File: src/rtl/hazard_pkg.sv
// hazard_pkg: opcodes, forwarding selects, FSM states and operand-use decode for hazard_ctrl
package hazard_pkg;
  localparam logic [6:0] OP_LUI   = 7'b0110111;
  localparam logic [6:0] OP_AUIPC = 7'b0010111;
  localparam logic [6:0] OP_JAL   = 7'b1101111;
  localparam logic [6:0] OP_R     = 7'b0110011;
  localparam logic [6:0] OP_S     = 7'b0100011;
  localparam logic [6:0] OP_B     = 7'b1100011;
  localparam logic [1:0] FWD_RF  = 2'b00;
  localparam logic [1:0] FWD_WB  = 2'b01;
  localparam logic [1:0] FWD_MEM = 2'b10;
  typedef enum logic [1:0] {RUN = 2'd0, DMISS = 2'd1, IMISS = 2'd2, IMISS_DROP = 2'd3} state_t;
  function automatic logic uses_rs1(input logic [6:0] op);
    return !(op == OP_LUI || op == OP_AUIPC || op == OP_JAL);
  endfunction
  function automatic logic uses_rs2(input logic [6:0] op);
    return op == OP_R || op == OP_S || op == OP_B;
  endfunction
endpackage

File: src/rtl/sat_counter.sv
// sat_counter: saturating event counter with synchronous clear (clk, rst, clr, inc -> cnt)
module sat_counter #(
  parameter int CNT_W = 32
) (
  input  logic             clk,
  input  logic             rst,
  input  logic             clr,
  input  logic             inc,
  output logic [CNT_W-1:0] cnt
);
  always_ff @(posedge clk)
    cnt <= rst || clr ? '0 : inc && cnt != '1 ? cnt + CNT_W'(1) : cnt;
endmodule

File: src/rtl/hazard_ctrl.sv
// hazard_ctrl: prioritised stall/flush/bubble control, operand forwarding selects and per-cause stall counters
module hazard_ctrl
  import hazard_pkg::*;
#(
  parameter int REG_ADDR_W = 5,
  parameter bit FWD_EN     = 1'b1,
  parameter int CNT_W      = 32
) (
  input  logic                  i_clk,
  input  logic                  i_rst,
  input  logic                  i_id_valid,
  input  logic [6:0]            i_id_opcode,
  input  logic [REG_ADDR_W-1:0] i_id_rs1,
  input  logic [REG_ADDR_W-1:0] i_id_rs2,
  input  logic [REG_ADDR_W-1:0] i_ex_rs1,
  input  logic [REG_ADDR_W-1:0] i_ex_rs2,
  input  logic [REG_ADDR_W-1:0] i_ex_rd,
  input  logic                  i_ex_regwrite,
  input  logic                  i_ex_memread,
  input  logic [REG_ADDR_W-1:0] i_mem_rd,
  input  logic                  i_mem_regwrite,
  input  logic [REG_ADDR_W-1:0] i_wb_rd,
  input  logic                  i_wb_regwrite,
  input  logic                  i_ex_redirect,
  input  logic                  i_imem_ren,
  input  logic                  i_imem_ready,
  input  logic                  i_dmem_req,
  input  logic                  i_dmem_ready,
  input  logic                  i_cnt_clr,
  output logic                  o_pc_en,
  output logic                  o_if_id_en,
  output logic                  o_id_ex_en,
  output logic                  o_ex_mem_en,
  output logic                  o_mem_wb_en,
  output logic                  o_if_flush,
  output logic                  o_id_bubble,
  output logic [1:0]            o_fwd_rs1,
  output logic [1:0]            o_fwd_rs2,
  output logic [CNT_W-1:0]      o_cnt_dcache,
  output logic [CNT_W-1:0]      o_cnt_icache,
  output logic [CNT_W-1:0]      o_cnt_load_use
);
  state_t state;
  logic u1, u2, b1, b2, load_use, raw_stall, d_stall, i_stall, drop;
  logic c_d, c_r, c_dr, c_i, c_h;
  function automatic logic hit(input logic [REG_ADDR_W-1:0] rd, input logic [REG_ADDR_W-1:0] rs);
    return rd == rs && rd != '0;
  endfunction
  assign u1 = uses_rs1(i_id_opcode);
  assign u2 = uses_rs2(i_id_opcode);
  assign b1 = i_ex_regwrite && hit(i_ex_rd, i_id_rs1) || i_mem_regwrite && hit(i_mem_rd, i_id_rs1);
  assign b2 = i_ex_regwrite && hit(i_ex_rd, i_id_rs2) || i_mem_regwrite && hit(i_mem_rd, i_id_rs2);
  assign load_use = i_id_valid && i_ex_memread && (u1 && hit(i_ex_rd, i_id_rs1) || u2 && hit(i_ex_rd, i_id_rs2));
  assign raw_stall = !FWD_EN && i_id_valid && (u1 && b1 || u2 && b2);
  assign d_stall = i_dmem_req && !i_dmem_ready;
  assign i_stall = i_imem_ren && !i_imem_ready;
  assign drop = state == IMISS_DROP;
  assign c_d  = d_stall;
  assign c_r  = !c_d && i_ex_redirect;
  assign c_dr = !c_d && !c_r && drop && i_imem_ready;
  assign c_i  = !c_d && !c_r && (i_stall || drop && !i_imem_ready);
  assign c_h  = !c_d && !c_r && !c_dr && !c_i && (load_use || raw_stall);
  assign o_pc_en     = !i_rst && !c_d && !c_dr && !c_i && !c_h;
  assign o_if_id_en  = !i_rst && !c_d && !c_i && !c_h;
  assign o_id_ex_en  = !i_rst && !c_d;
  assign o_ex_mem_en = !i_rst && !c_d;
  assign o_mem_wb_en = !i_rst && !c_d;
  assign o_if_flush  = i_rst || c_r || c_dr;
  assign o_id_bubble = i_rst || c_r || c_i || c_h;
  assign o_fwd_rs1 = i_rst || !FWD_EN ? FWD_RF : i_mem_regwrite && hit(i_mem_rd, i_ex_rs1) ? FWD_MEM :
                     i_wb_regwrite && hit(i_wb_rd, i_ex_rs1) ? FWD_WB : FWD_RF;
  assign o_fwd_rs2 = i_rst || !FWD_EN ? FWD_RF : i_mem_regwrite && hit(i_mem_rd, i_ex_rs2) ? FWD_MEM :
                     i_wb_regwrite && hit(i_wb_rd, i_ex_rs2) ? FWD_WB : FWD_RF;
  always_ff @(posedge i_clk)
    if (i_rst) state <= RUN;
    else
      case (state)
        RUN:     state <= d_stall ? DMISS : i_stall ? (i_ex_redirect ? IMISS_DROP : IMISS) : RUN;
        DMISS:   state <= i_dmem_ready ? RUN : DMISS;
        IMISS:   state <= i_ex_redirect && !d_stall ? IMISS_DROP : i_imem_ready ? RUN : IMISS;
        default: state <= i_imem_ready ? RUN : IMISS_DROP;
      endcase
  sat_counter #(.CNT_W(CNT_W)) u_cnt_d (.clk(i_clk), .rst(i_rst), .clr(i_cnt_clr), .inc(c_d), .cnt(o_cnt_dcache));
  sat_counter #(.CNT_W(CNT_W)) u_cnt_i (.clk(i_clk), .rst(i_rst), .clr(i_cnt_clr), .inc(c_i), .cnt(o_cnt_icache));
  sat_counter #(.CNT_W(CNT_W)) u_cnt_h (.clk(i_clk), .rst(i_rst), .clr(i_cnt_clr), .inc(c_h), .cnt(o_cnt_load_use));
endmodule

File: config.mk
export PLATFORM = ihp-sg13g2
export DESIGN_NAME = hazard_ctrl
export DESIGN_NICKNAME = d
export VERILOG_FILES = /design/src/rtl/hazard_pkg.sv /design/src/rtl/sat_counter.sv /design/src/rtl/hazard_ctrl.sv
export SDC_FILE = /design/constraint.sdc
export NUM_CORES = 1
export LEC_CHECK = 0
export BUFFER_PORTS_ARGS = -buffer_cell sg13g2_buf_2
export CAP_MARGIN = 15
export CORE_UTILIZATION = 35
export CTS_CLUSTER_SIZE = 5
export DETAILED_ROUTE_END_ITERATION = 12
export GPL_TIMING_DRIVEN = 0
export SYNTH_ARGS = -nofsm -noshare
export SYNTH_HDL_FRONTEND = slang
export SYNTH_SLANG_ARGS = --single-unit
File: constraint.sdc
create_clock -name i_clk -period 2 [get_ports i_clk]
set_input_delay 0.2 -clock i_clk [delete_from_list [all_inputs] [get_ports i_clk]]
set_output_delay 0.2 -clock i_clk [all_outputs]
set_load 0.02 [all_outputs]
# Yosys cells after proc, flatten, opt, wreduce, memory -nomap -nowiden
# Cells that the tools add are included.
# totals
register_bits,98
out_inout_bits,107
# classes
add_sub_neg,3
n_eq_ne,18
n_mux,14
n_reduce_logical,58
# ops
cell,n
adder 32 x 1 -> 32 bit (second input constant),3
!= test 32 bit (second input constant),3
logical AND 1 bit,34
== test 5 bit,6
== test 7 x 6 -> 1 bit (second input constant),3
two-way mux 2 bit,9
nonzero test 5 bit,3
== test 7 bit (second input constant),2
logical OR 1 bit,11
zero test 1 bit,9
== test 7 x 5 -> 1 bit (second input constant),1
case mux 2 bit (3 select lines),1
== test 2 bit (second input constant),2
two-way mux 1 bit,4
== test 2 x 1 -> 1 bit (second input constant),1
zero test 2 bit,1

# Longest topological paths before layout
# depth
word_depth,14
ltp_mapped,10
ltp_nobuf,6

# Hierarchy
# From an unflattened synthesis, not the netlist that was laid out.
# unflattened
cells_unflattened,691
hier_area_um2,10962.5
# modules_own_cells
mod,n_inst,cells_per_inst,area_per_inst_um2,seq_area_each_um2
sat_counter,3,194,3231.4,1567.6
hazard_ctrl,1,109,1268.2,98.0

# Worst setup path after synthesis
# OpenSTA, ideal clock, no wires.
# synth_path
kind,register -> register
from,register u_cnt_h.cnt[1]
to,register u_cnt_h.cnt[27]
arrival_ns,1.395
t_required_ns,1.878
path_slack_ns,0.483
path_stages_with_launch,8
path_buffers,2
synth_period_minus_slack_ns,1.517
path_cell_list,dfrbpq_1 -> nand4_1 -> nor4_1 -> nand4_1 -> buf_4 -> buf_8 -> nor4_1 -> mux2_1
# synth_between
elab_chain_len,2
# synth_rtl
item,line_no,text
start: declaration,sat_counter.sv:9,output logic [CNT_W-1:0] cnt
start signal: assignment,sat_counter.sv:12,cnt <= rst || clr ? '0 : inc && cnt != '1 ? cnt + CNT_W'(1) : cnt;
"parallel branches: the longest is 2 deep, another holds adder 32 x 1 -> 32 bit",-,
# Several ways; the timed one is not identified.
# A chain may end at the register's enable or synchronous reset.

# Worst setup path after layout
# layout_path
from,register state[1]
to,output port o_pc_en
# layout_between
elab_chain_len,9
# layout_rtl
item,line_no,text
start: declaration,hazard_ctrl.sv:43,state_t state;
start signal: assignment,hazard_ctrl.sv:78,RUN: state <= d_stall ? DMISS : i_stall ? (i_ex_redirect ? IMISS_DROP : IMISS) : RUN;
start signal: assignment,hazard_ctrl.sv:79,DMISS: state <= i_dmem_ready ? RUN : DMISS;
start signal: assignment,hazard_ctrl.sv:80,IMISS: state <= i_ex_redirect && !d_stall ? IMISS_DROP : i_imem_ready ? RUN : IMISS;
== test 2 bit (*),hazard_ctrl.sv:57,assign drop = state == IMISS_DROP;
"logical AND 1 bit, on equally long branches","hazard_ctrl.sv:60, hazard_ctrl.sv:61",
logical AND 1 bit / logical OR 1 bit (equally long branches),"hazard_ctrl.sv:60, hazard_ctrl.sv:61",
zero test 1 bit / logical AND 1 bit (equally long branches),"hazard_ctrl.sv:62, hazard_ctrl.sv:63, hazard_ctrl.sv:61",
logical AND 1 bit / zero test 1 bit (equally long branches),"hazard_ctrl.sv:62, hazard_ctrl.sv:63",
logical AND 1 bit (2 in series),hazard_ctrl.sv:62,assign c_h = !c_d && !c_r && !c_dr && !c_i && (load_use || raw_stall);
zero test 1 bit,hazard_ctrl.sv:63,assign o_pc_en = !i_rst && !c_d && !c_dr && !c_i && !c_h;
logical AND 1 bit (*),hazard_ctrl.sv:63,
end: declaration,hazard_ctrl.sv:30,"output logic o_pc_en,"
# Mark *: on every way between the ends. The rest lies on a longest branch, timed or not.

==> reports/metrics.csv <==
stage,metric,value,unit
power,Gate power share,4.5,%
cts,Root Buffer,buf_8,
worst_setup_path,Crit path required time,1800,ps
final_layout,ANT cells,0,
die,Initial Utilization,35.6,%
drt,via count,5528,
drt,vias per cell,5.54,
final_layout,synthesis-to-layout area growth,29.2,%
power,Net Switching,765,uW
drt,Remaining DRCs,0,
cts,CTS max path bufs,2,
synth,Synth Area per Inst,15.8,sq um
timing,relative slew slack,81.2,%
drt,DRT Pass-1 Iters,4,
min_path,HP Class,in2reg,
worst_setup_path,Crit Path Max Fanout,8,
timing,RSZ-0062 raised after global routing,no,
place,Post-DP HPWL,20200,microns
synth,"area leader, netlist",dfrbpq_1,
cts,clock latency on the worst-skew pair,300,ps
power,Peak VDD IR,0.0105,V
synth,synthesized area,0.0109,sq mm
timing,Tmin final,1830,ps
timing,# setup viols final,0,
die,Die W,211,microns
power,Pint,3.96,mW
power,clock power share,39.2,%
power,Leak,1090,nW
synth,share of the synthesized area in the top cell type,44.2,%
cts,"Hold-fix buffers, CTS",0,
final_layout,fill count,1882,
power,PwrDens,336,mW/mm^2
worst_setup_path,crit end category,output pin,
synth,Synth cell types,33,
final_layout,final instance area,0.0140,sq mm
final_layout,most frequent cells in the layout,"buf_2, nor2_1, dfrbpq_1, tiehi, xor2_1",
die,tap cells,0,
worst_setup_path,CP Class,reg2out,
final_layout,storage element area,0.00480,sq mm
die,IO Count,162,
power,sequential power share,56.3,%
die,Die H,211,microns
timing,skew final,5.82,ps
timing,final hold slack,136,ps
cts,CTS H-tree depth,4,
outcome,status,"finished, violations left",
timing,Final Cycle Share,91.3,%
global_routing,initial antenna violation count,0,
place,Placed Area,0.0131,sq mm
die,Core ar.,0.0305,sq mm
die,# rows,46,
cts,"CTS clk-pin slew, worst paths",30,ps
final_layout,final core occ,46.0,%
timing,Hold Fails Final Rpt,0,
synth,Mapped Cells,688,
final_layout,Final nets,1041,
drt,routed wire length,24800,microns
cts,CTS tree,done,
timing,maximum clock rate,0.547,GHz
cts,number of buffers created by CTS,17,
timing,Worst-Margin Slew,472,ps
global_routing,first-pass GRT wire length,37400,microns
synth,Synth warnings,1,
power,Overall Power,4.72,mW
drt,post-route ant nets,0,
synth,Area contributors post-synth,"dfrbpq_1, nor2_1, xor2_1",
timing,Sum Neg Setup Slack,0,ps
drt,Wirelength per Cell,24.9,microns
power,switch share,16.2,%
cts,Sink Count,98,
die,Die ar.,0.0446,sq mm
global_routing,largest net degree at the start of global routing,17,
synth,commonest register cell after synthesis,dfrbpq_1,
final_layout,"commonest non-fill, non-tap cell in the layout",buf_2,
place,Final Wtd Congestion,0.526,
drt,initial DRC count,212,
worst_setup_path,WP data arrival,1630,ps
global_routing,GRT Total Usage,7.38,%
worst_setup_path,Critical Path Source Type,register,
timing,max-fanout violation count,1,
final_layout,share of layout cells above drive strength 1,20.5,%
outcome,failing checks,fanout limit,
global_routing,GRT overflow,0,
timing,Slew Limit Fails,0,
final_layout,area of the multi-input gates,0.00552,sq mm
synth,register area share after synthesis,44.2,%
synth,Synth Register Bits,98,
place,PortBufs,157,
flow_run,max-cap viol count,0,
global_routing,vias in the first global route,5410,
[sequential cells by signal, summed over array words and instances (netlist names)]
| register | flops |
|---|---|
| state | 2 |
| u_cnt_i.cnt | 32 |
| u_cnt_h.cnt | 32 |
| u_cnt_d.cnt | 32 |
[power groups by stage]
| stage | clock, mW | sequential, mW | combinational, mW |
|---|---|---|---|
| finish | 1.85 | 2.66 | 0.213 |
| global placement | 0 | 2.68 | 0.199 |
| floorplan | 0 | 2.68 | 0.114 |
| CTS | 1.90 | 2.66 | 0.211 |
| global route | 1.97 | 2.66 | 0.239 |
| detailed placement | 0 | 2.68 | 0.210 |
[Yosys cell counts, drive strengths merged (7+ instances only)]
cell type	n
nor2	105
dfrbpq	98
xor2	52
nor3	47
nand3	46
buf	43
nand4	32
nand2	31
and2	30
inv	28
nor4	27
xnor2	27
mux2	24
a21oi	21
o21ai	14
and4	11
or4	10
a21o	8
and3	8
nor2b	7
[through the flow]
step | std cells | setup WS (ps)
after floorplan | 785 | 483
after global placement | 942 | 102
after detailed placement | 963 | 22.6
after CTS | 994 | 21.9
after global routing | 998 | 19.6
final | 998 | 173
[metal layers]
metal | GRT usage (%) | vias to the layer above | wire length, microns
Metal1 | - | 2967 | -
Metal2 | 19.0 | 2440 | 13700
Metal3 | 11.1 | 117 | 10300
Metal4 | 0.258 | 4 | 881
Metal5 | 0 | - | 23
[area by class of cell]
| class | instances | area share, % |
|---|---|---|
| Multi-Input combinational cell | 518 | 39.3 |
| Inverter | 28 | 1.09 |
| Buffer | 43 | 2.95 |
| Tie cell | 98 | 5.07 |
| Timing Repair Buffer | 182 | 11.5 |
| Clock buffer | 17 | 5.34 |
| Clock inverter | 14 | 0.543 |
| Sequential cell | 98 | 34.2 |
[kinds of logic (layout without fill, tap and decap cells)]
family / count (synthesis) / count (layout) / synth area share (%)
other: 1 / 98 / 0.0668
buffers and inverters: 71 / 284 / 5.14
flip-flops: 98 / 98 / 44.2
AO/OA/AOI/OAI: 47 / 47 / 4.36
multiplexers: 24 / 24 / 4.01
AND/OR/NAND/NOR: 368 / 368 / 31.7
XOR/XNOR: 79 / 79 / 10.6
[worst max-delay path, stage by stage, from the launching register on]
cell,delay [ps]
dfrbpq_1,170
buf_2,110
and3_1,150
or4_1,130
a221oi_1,60
o21ai_1,70
buf_4,120
buf_2,100
buf_4,130
nand2_2,80
a21oi_2,90
buf_2,120
[timing repair]
| item | in CTS | in global routing |
|---|---|---|
| setup buffers | 0 | 4 |
| gates resized for setup | 3 | 5 |
| pin swaps | 0 | 2 |
| setup endpoints to repair | 2 | 3 |
[worst paths after layout]
kind | start | endpoint | slack [ps] | depth (start not counted)
worst min-delay path | i_rst | state[1]$_SDFF_PP0_ | 140 | 2
worst max register to register | state[1]$_SDFF_PP0_ | u_cnt_h.cnt[6]$_SDFFE_PP0P_ | 180 | 11
worst max-delay path | state[1]$_SDFF_PP0_ | o_pc_en | 170 | 11
worst min register to register | u_cnt_d.cnt[29]$_SDFFE_PP0P_ | u_cnt_d.cnt[29]$_SDFFE_PP0P_ | 310 | 2
Power figures use the tool's default switching activity.
